--- config.mk ---
export PLATFORM = ihp-sg13g2
export DESIGN_NAME = jk_multimode_register_flat
export DESIGN_NICKNAME = d
export VERILOG_FILES = /design/src/rtl/jk_multimode_register_if.sv /design/src/rtl/jk_multimode_register.sv /design/src/flat_wrapper.sv
export SDC_FILE = /design/constraint.sdc
export NUM_CORES = 1
export LEC_CHECK = 0
export BUFFER_PORTS_ARGS = -buffer_cell sg13g2_buf_2
export CAP_MARGIN = 20
export CORE_UTILIZATION = 55
export CTS_CLUSTER_DIAMETER = 30
export CTS_CLUSTER_SIZE = 8
export DETAILED_ROUTE_END_ITERATION = 8
export PLACE_DENSITY = 0.84
export SLEW_MARGIN = 20
export SYNTH_ARGS = -nofsm -noshare
export SYNTH_HDL_FRONTEND = slang
export SYNTH_SLANG_ARGS = --single-unit
export TNS_END_PERCENT = 100
--- constraint.sdc ---
create_clock -name clk -period 3.41 [get_ports clk]
set_clock_uncertainty 0.05 [all_clocks]
set_input_delay 0.1705 -clock clk [delete_from_list [all_inputs] [get_ports clk]]
set_output_delay 0.1705 -clock clk [all_outputs]
set_load 0.05 [all_outputs]
--- src/rtl/jk_multimode_register_if.sv ---
`default_nettype none
// ============================================================================
// Module   : jk_multimode_register_if
// Purpose  : Bundles the control, data and status signals of the
//            jk_multimode_register bank. The clock and reset stay as plain
//            ports on the register itself.
// Ports    : master modport drives en/mode/j/k/d/dir/sin and observes
//            q/qb/chg/tc/sout; slave modport is the mirror image.
// Revision : 1.0 - initial release
// ============================================================================
interface jk_multimode_register_if #(
    parameter int WIDTH = 8
) ();
    logic             en;
    logic [1:0]       mode;
    logic [WIDTH-1:0] j;
    logic [WIDTH-1:0] k;
    logic [WIDTH-1:0] d;
    logic             dir;
    logic             sin;
    logic [WIDTH-1:0] q;
    logic [WIDTH-1:0] qb;
    logic [WIDTH-1:0] chg;
    logic             tc;
    logic             sout;

    modport master (
        output en, mode, j, k, d, dir, sin,
        input  q, qb, chg, tc, sout
    );

    modport slave (
        input  en, mode, j, k, d, dir, sin,
        output q, qb, chg, tc, sout
    );
endinterface
`default_nettype wire

--- src/rtl/jk_multimode_register.sv ---
`default_nettype none
// ============================================================================
// Module   : jk_multimode_register
// Purpose  : WIDTH-bit bank of JK flip-flops with word-level parallel load,
//            up/down count and bidirectional shift modes, plus a registered
//            change mask, terminal-count flag and serial output.
// Ports    : clk  - rising-edge clock
//            rst  - asynchronous active-low reset
//            bus  - slave modport of jk_multimode_register_if:
//                   en, mode(0=JK,1=LOAD,2=COUNT,3=SHIFT), j, k, d, dir, sin
//                   in; q, qb, chg, tc, sout out
// Params   : WIDTH   - number of bit cells (minimum 2)
//            RST_VAL - value of q while reset is asserted
// Revision : 1.0 - initial release
// ============================================================================
module jk_multimode_register #(
    parameter int               WIDTH   = 8,
    parameter logic [WIDTH-1:0] RST_VAL = '0
) (
    input  wire logic             clk,
    input  wire logic             rst,
    jk_multimode_register_if.slave bus
);

    localparam logic [1:0]       c_mode_jk    = 2'd0;
    localparam logic [1:0]       c_mode_load  = 2'd1;
    localparam logic [1:0]       c_mode_count = 2'd2;
    localparam logic [1:0]       c_mode_shift = 2'd3;
    localparam logic [WIDTH-1:0] c_one        = WIDTH'(1);

    logic [WIDTH-1:0] r_q;
    logic [WIDTH-1:0] r_chg;
    logic [WIDTH-1:0] w_jk_next;
    logic [WIDTH-1:0] w_q_next;

    // Per-bit JK characteristic: Q+ = J&~Q | ~K&Q
    generate
        for (genvar gi = 0; gi < WIDTH; gi++) begin : g_jk
            assign w_jk_next[gi] = (bus.j[gi] & ~r_q[gi]) | (~bus.k[gi] & r_q[gi]);
        end
    endgenerate

    always_comb begin
        w_q_next = r_q;
        unique case (bus.mode)
            c_mode_jk:    w_q_next = w_jk_next;
            c_mode_load:  w_q_next = bus.d;
            c_mode_count: w_q_next = bus.dir ? (r_q - c_one) : (r_q + c_one);
            c_mode_shift: w_q_next = bus.dir ? {bus.sin, r_q[WIDTH-1:1]}
                                             : {r_q[WIDTH-2:0], bus.sin};
            default:      w_q_next = r_q;
        endcase
    end

    always_ff @(posedge clk or negedge rst) begin
        if (!rst) begin
            r_q   <= RST_VAL;
            r_chg <= '0;
        end else if (bus.en) begin
            r_q   <= w_q_next;
            r_chg <= w_q_next ^ r_q;
        end else begin
            r_chg <= '0;
        end
    end

    assign bus.q    = r_q;
    assign bus.qb   = ~r_q;
    assign bus.chg  = r_chg;
    // Flags the cycle just before the counter wraps in the selected direction
    assign bus.tc   = bus.en && (bus.mode == c_mode_count) &&
                      (bus.dir ? (r_q == '0) : (&r_q));
    // The bit that leaves the register on the next shift in direction dir
    assign bus.sout = bus.dir ? r_q[0] : r_q[WIDTH-1];

endmodule
`default_nettype wire
--- src/flat_wrapper.sv ---
// flat-port wrapper written by rule: the top's interface ports become plain ports
module jk_multimode_register_flat 
#(
    parameter int               WIDTH   = 8,
    parameter logic [WIDTH-1:0] RST_VAL = '0
)
  (clk, rst, bus_en, bus_mode, bus_j, bus_k, bus_d, bus_dir, bus_sin, bus_q, bus_qb, bus_chg, bus_tc, bus_sout);
  jk_multimode_register_if #(.WIDTH(WIDTH)) bus_i ();
  input  wire logic clk;
  input  wire logic rst;
  input wire logic [$bits(bus_i.en)-1:0] bus_en;
  input wire logic [$bits(bus_i.mode)-1:0] bus_mode;
  input wire logic [$bits(bus_i.j)-1:0] bus_j;
  input wire logic [$bits(bus_i.k)-1:0] bus_k;
  input wire logic [$bits(bus_i.d)-1:0] bus_d;
  input wire logic [$bits(bus_i.dir)-1:0] bus_dir;
  input wire logic [$bits(bus_i.sin)-1:0] bus_sin;
  output wire logic [$bits(bus_i.q)-1:0] bus_q;
  output wire logic [$bits(bus_i.qb)-1:0] bus_qb;
  output wire logic [$bits(bus_i.chg)-1:0] bus_chg;
  output wire logic [$bits(bus_i.tc)-1:0] bus_tc;
  output wire logic [$bits(bus_i.sout)-1:0] bus_sout;
  assign bus_i.en = bus_en;
  assign bus_i.mode = bus_mode;
  assign bus_i.j = bus_j;
  assign bus_i.k = bus_k;
  assign bus_i.d = bus_d;
  assign bus_i.dir = bus_dir;
  assign bus_i.sin = bus_sin;
  assign bus_q = bus_i.q;
  assign bus_qb = bus_i.qb;
  assign bus_chg = bus_i.chg;
  assign bus_tc = bus_i.tc;
  assign bus_sout = bus_i.sout;
  jk_multimode_register #(.WIDTH(WIDTH), .RST_VAL(RST_VAL)) u_core (.clk(clk), .rst(rst), .bus(bus_i));
endmodule
==> impl_metrics.env <==
export IMPL_critPathLaunchType="flop"
export IMPL_yosys_warnings=1
export IMPL_p_per_area_nw_per_um2=256
export IMPL_fp_dieArea_sq_um=10400
export IMPL_ios=57
export IMPL_rsz0062_at_grt="no"
export IMPL_dr_total_vias=1444
export IMPL_finalNonFillerCells=239
export IMPL_first_iter_violations=123
export IMPL_r2r_start="u_core.bus.q[1]$_DFFE_PN0P_"
export IMPL_grt_total_usage_pct=8.32
export IMPL_cp_required_ns=3.19
export IMPL_hold_buffers=0
export IMPL_end_kind="primary output"
export IMPL_drcViolationCount=0
export IMPL_fmax_mhz=586
export IMPL_finalCritPeriodShare_pct=50.0
export IMPL_dr_wl_metal4_um=252
export IMPL_nNetsFinal=272
export IMPL_setup_viol=0
export IMPL_syn_nets=207
export IMPL_clockRootBuffer="buf_2"
export IMPL_synthToLayoutAreaGrowth_pct=20.9
export IMPL_nFillCells=223
export IMPL_crit_arrival_ns=1.48
export IMPL_crit_type="reg -> out"
export IMPL_wl_per_cell_um=24.8
export IMPL_syn_area_sq_um=2470
export IMPL_relSlewSlack_pct=88.3
export IMPL_drv_cap=0
export IMPL_yosysSeqAreaShare_pct=31.8
export IMPL_drive_above_1_share_pct=27.2
export IMPL_wl_um=5920
export IMPL_core_sq_um=4290
export IMPL_cts_sinks=16
export IMPL_min_path_type="in -> async"
export IMPL_cts_setup_buffers=0
export IMPL_status="finished, final reports clean"
export IMPL_hpwl_um=4930
export IMPL_overflow=0
export IMPL_hold_violations=0
export IMPL_power_total_uw=763
export IMPL_antenna_found_initial=0
export IMPL_grt_first_pass_wirelength_um=9700
export IMPL_ff_latch_area_sq_um=784
export IMPL_synth_xor_area_share_pct=2.35
export IMPL_clk_insertion_delay_late_ns=0.18
export IMPL_antenna_cells=0
export IMPL_io_buffers=56
export IMPL_synth_simple_gate_area_share_pct=26.5
export IMPL_muxShareOfSynthArea_pct=12.6
export IMPL_dp_cells=234
export IMPL_worstPathMaxFanout=7
export IMPL_clkTransAtPathRegs_ns=0.05
export IMPL_slew_violations=0
export IMPL_metal2_length_um=3030
export IMPL_die_w_um=102
export IMPL_antenna_left=0
export IMPL_multiInputGateArea_sq_um=1460
export IMPL_worst_pin_slew_ns=0.295
export IMPL_die_h_um=102
export IMPL_worstReg2RegEnd="u_core.bus.q[7]$_DFFE_PN0P_"
export IMPL_p_leak_uw=0.0967
export IMPL_row_count=17
export IMPL_avgSynthCellArea_sq_um=14.0
export IMPL_wl_metal3_um=2640
export IMPL_r2r_slack_ns=1.94
export IMPL_cts_tree="done"
export IMPL_clock_path_buffers=2
export IMPL_gp_congestion=0.537
export IMPL_synth_compound_area_share_pct=17.7
export IMPL_synth_comb_area_leader="simple AND/OR/NAND/NOR gates"
export IMPL_irDropWorstVdd_mv=2.49
export IMPL_final_common_cell="buf_2"
export IMPL_cts_resized=0
export IMPL_num_tap_cells=0
export IMPL_synth_seq_cells=16
export IMPL_netlist_instances=176
export IMPL_numCtsBuffers=5
export IMPL_drv_fanout=0
export IMPL_viasPerCell=6.04
export IMPL_initial_core_util_pct=57.6
export IMPL_finalSetupTns_ns=0
export IMPL_synth_distinct_cells=33
export IMPL_grt_max_degree=9
export IMPL_cts_htree_levels=2
export IMPL_layout_common_cells="61 x buf_2, 16 x a21oi_1, 16 x nor2_1, 16 x buf_1, 16 x dfrbpq_1"
export IMPL_r2r_cells=6
export IMPL_period_minus_slack_ns=1.71
export IMPL_grt_pass1_vias=1508
export IMPL_dr_pass1_iters=4
==> worst max-delay path, cell delays in order, from the launching register on <==
cell and delay (ns):
dfrbpq_1 0.26, buf_1 0.17, nor2b_1 0.24, nand3_1 0.21, o21ai_1 0.13, and3_1 0.14, buf_2 0.15
==> metrics by stage <==
step	area (sq um)	setup WS, ns	utilization, %	hold WS, ns
6_report	2980	1.70	69.6	0.129
5_1_grt	2980	1.58	69.6	0.110
3_5_place_dp	2940	1.94	68.5	0.319
2_1_floorplan	2470	1.97	-	0.218
4_1_cts	2980	1.72	69.6	0.125
3_3_place_gp	2940	2.03	68.5	0.317
==> Yosys cell counts, drive strengths merged <==
library cell,count,area [sq um]
and2,2,18.1
or4,1,14.5
and3,4,50.8
mux4,2,76.2
a22oi,6,65.1
nand3b,2,25.4
inv,12,68.9
xor2,1,14.5
mux2,13,236
a21o,6,76.2
nor2,16,116
nand2,15,109
a21oi,16,145
a221oi,1,14.5
nor4,3,32.7
or2,2,18.1
nor3,3,34.5
dfrbpq,16,784
nand2b,5,45.4
nand3,4,36.3
or3,2,25.4
nor2b,8,76.2
nand4,2,21.8
xnor2,3,43.5
and4,2,29.0
buf,14,154
o21ai,15,136
==> worst max path at each step <==
stage,startpoint,to,slack [ns],depth (start not counted)
after detailed placement,u_core.bus.q[1]$_DFFE_PN0P_,bus_tc,1.94,6
after global routing,u_core.bus.q[1]$_DFFE_PN0P_,bus_tc,1.58,6
final,u_core.bus.q[1]$_DFFE_PN0P_,bus_tc,1.70,6
after CTS,u_core.bus.q[1]$_DFFE_PN0P_,bus_tc,1.72,6
after floorplan,u_core.bus.q[5]$_DFFE_PN0P_,bus_tc,1.97,6
after global placement,u_core.bus.q[1]$_DFFE_PN0P_,bus_tc,2.03,6
==> cell type report <==
class	instances	share of cell area, %
Sequential cell	16	26.3
Multi-Input combinational cell	134	49.0
Clock buffer	5	1.52
Inverter	12	2.31
Timing Repair Buffer	72	20.9
==> cells by family after synthesis <==
logic type | Yosys count
flip-flops | 16
buffers and inverters | 26
AO/OA/AOI/OAI | 44
AND/OR/NAND/NOR | 71
multiplexers | 15
XOR/XNOR | 4
==> where the power goes <==
part,switching (uW),total [uW],internal (uW)
registers,23.9,333,309
clock network,37.5,66.5,28.9
logic,236,364,128
==> flip-flops by register name, indices dropped and copies added (netlist names) <==
name            cells
u_core.bus.chg      8
u_core.bus.q        8
==> metal layers <==
layer   track usage [%]  part of all wire (%)
Metal5                0                     0
Metal4            0.375                   4.3
Metal3             12.3                    45
Metal2             22.0                    51
Note: power is estimated with default switching activity, not from simulation.
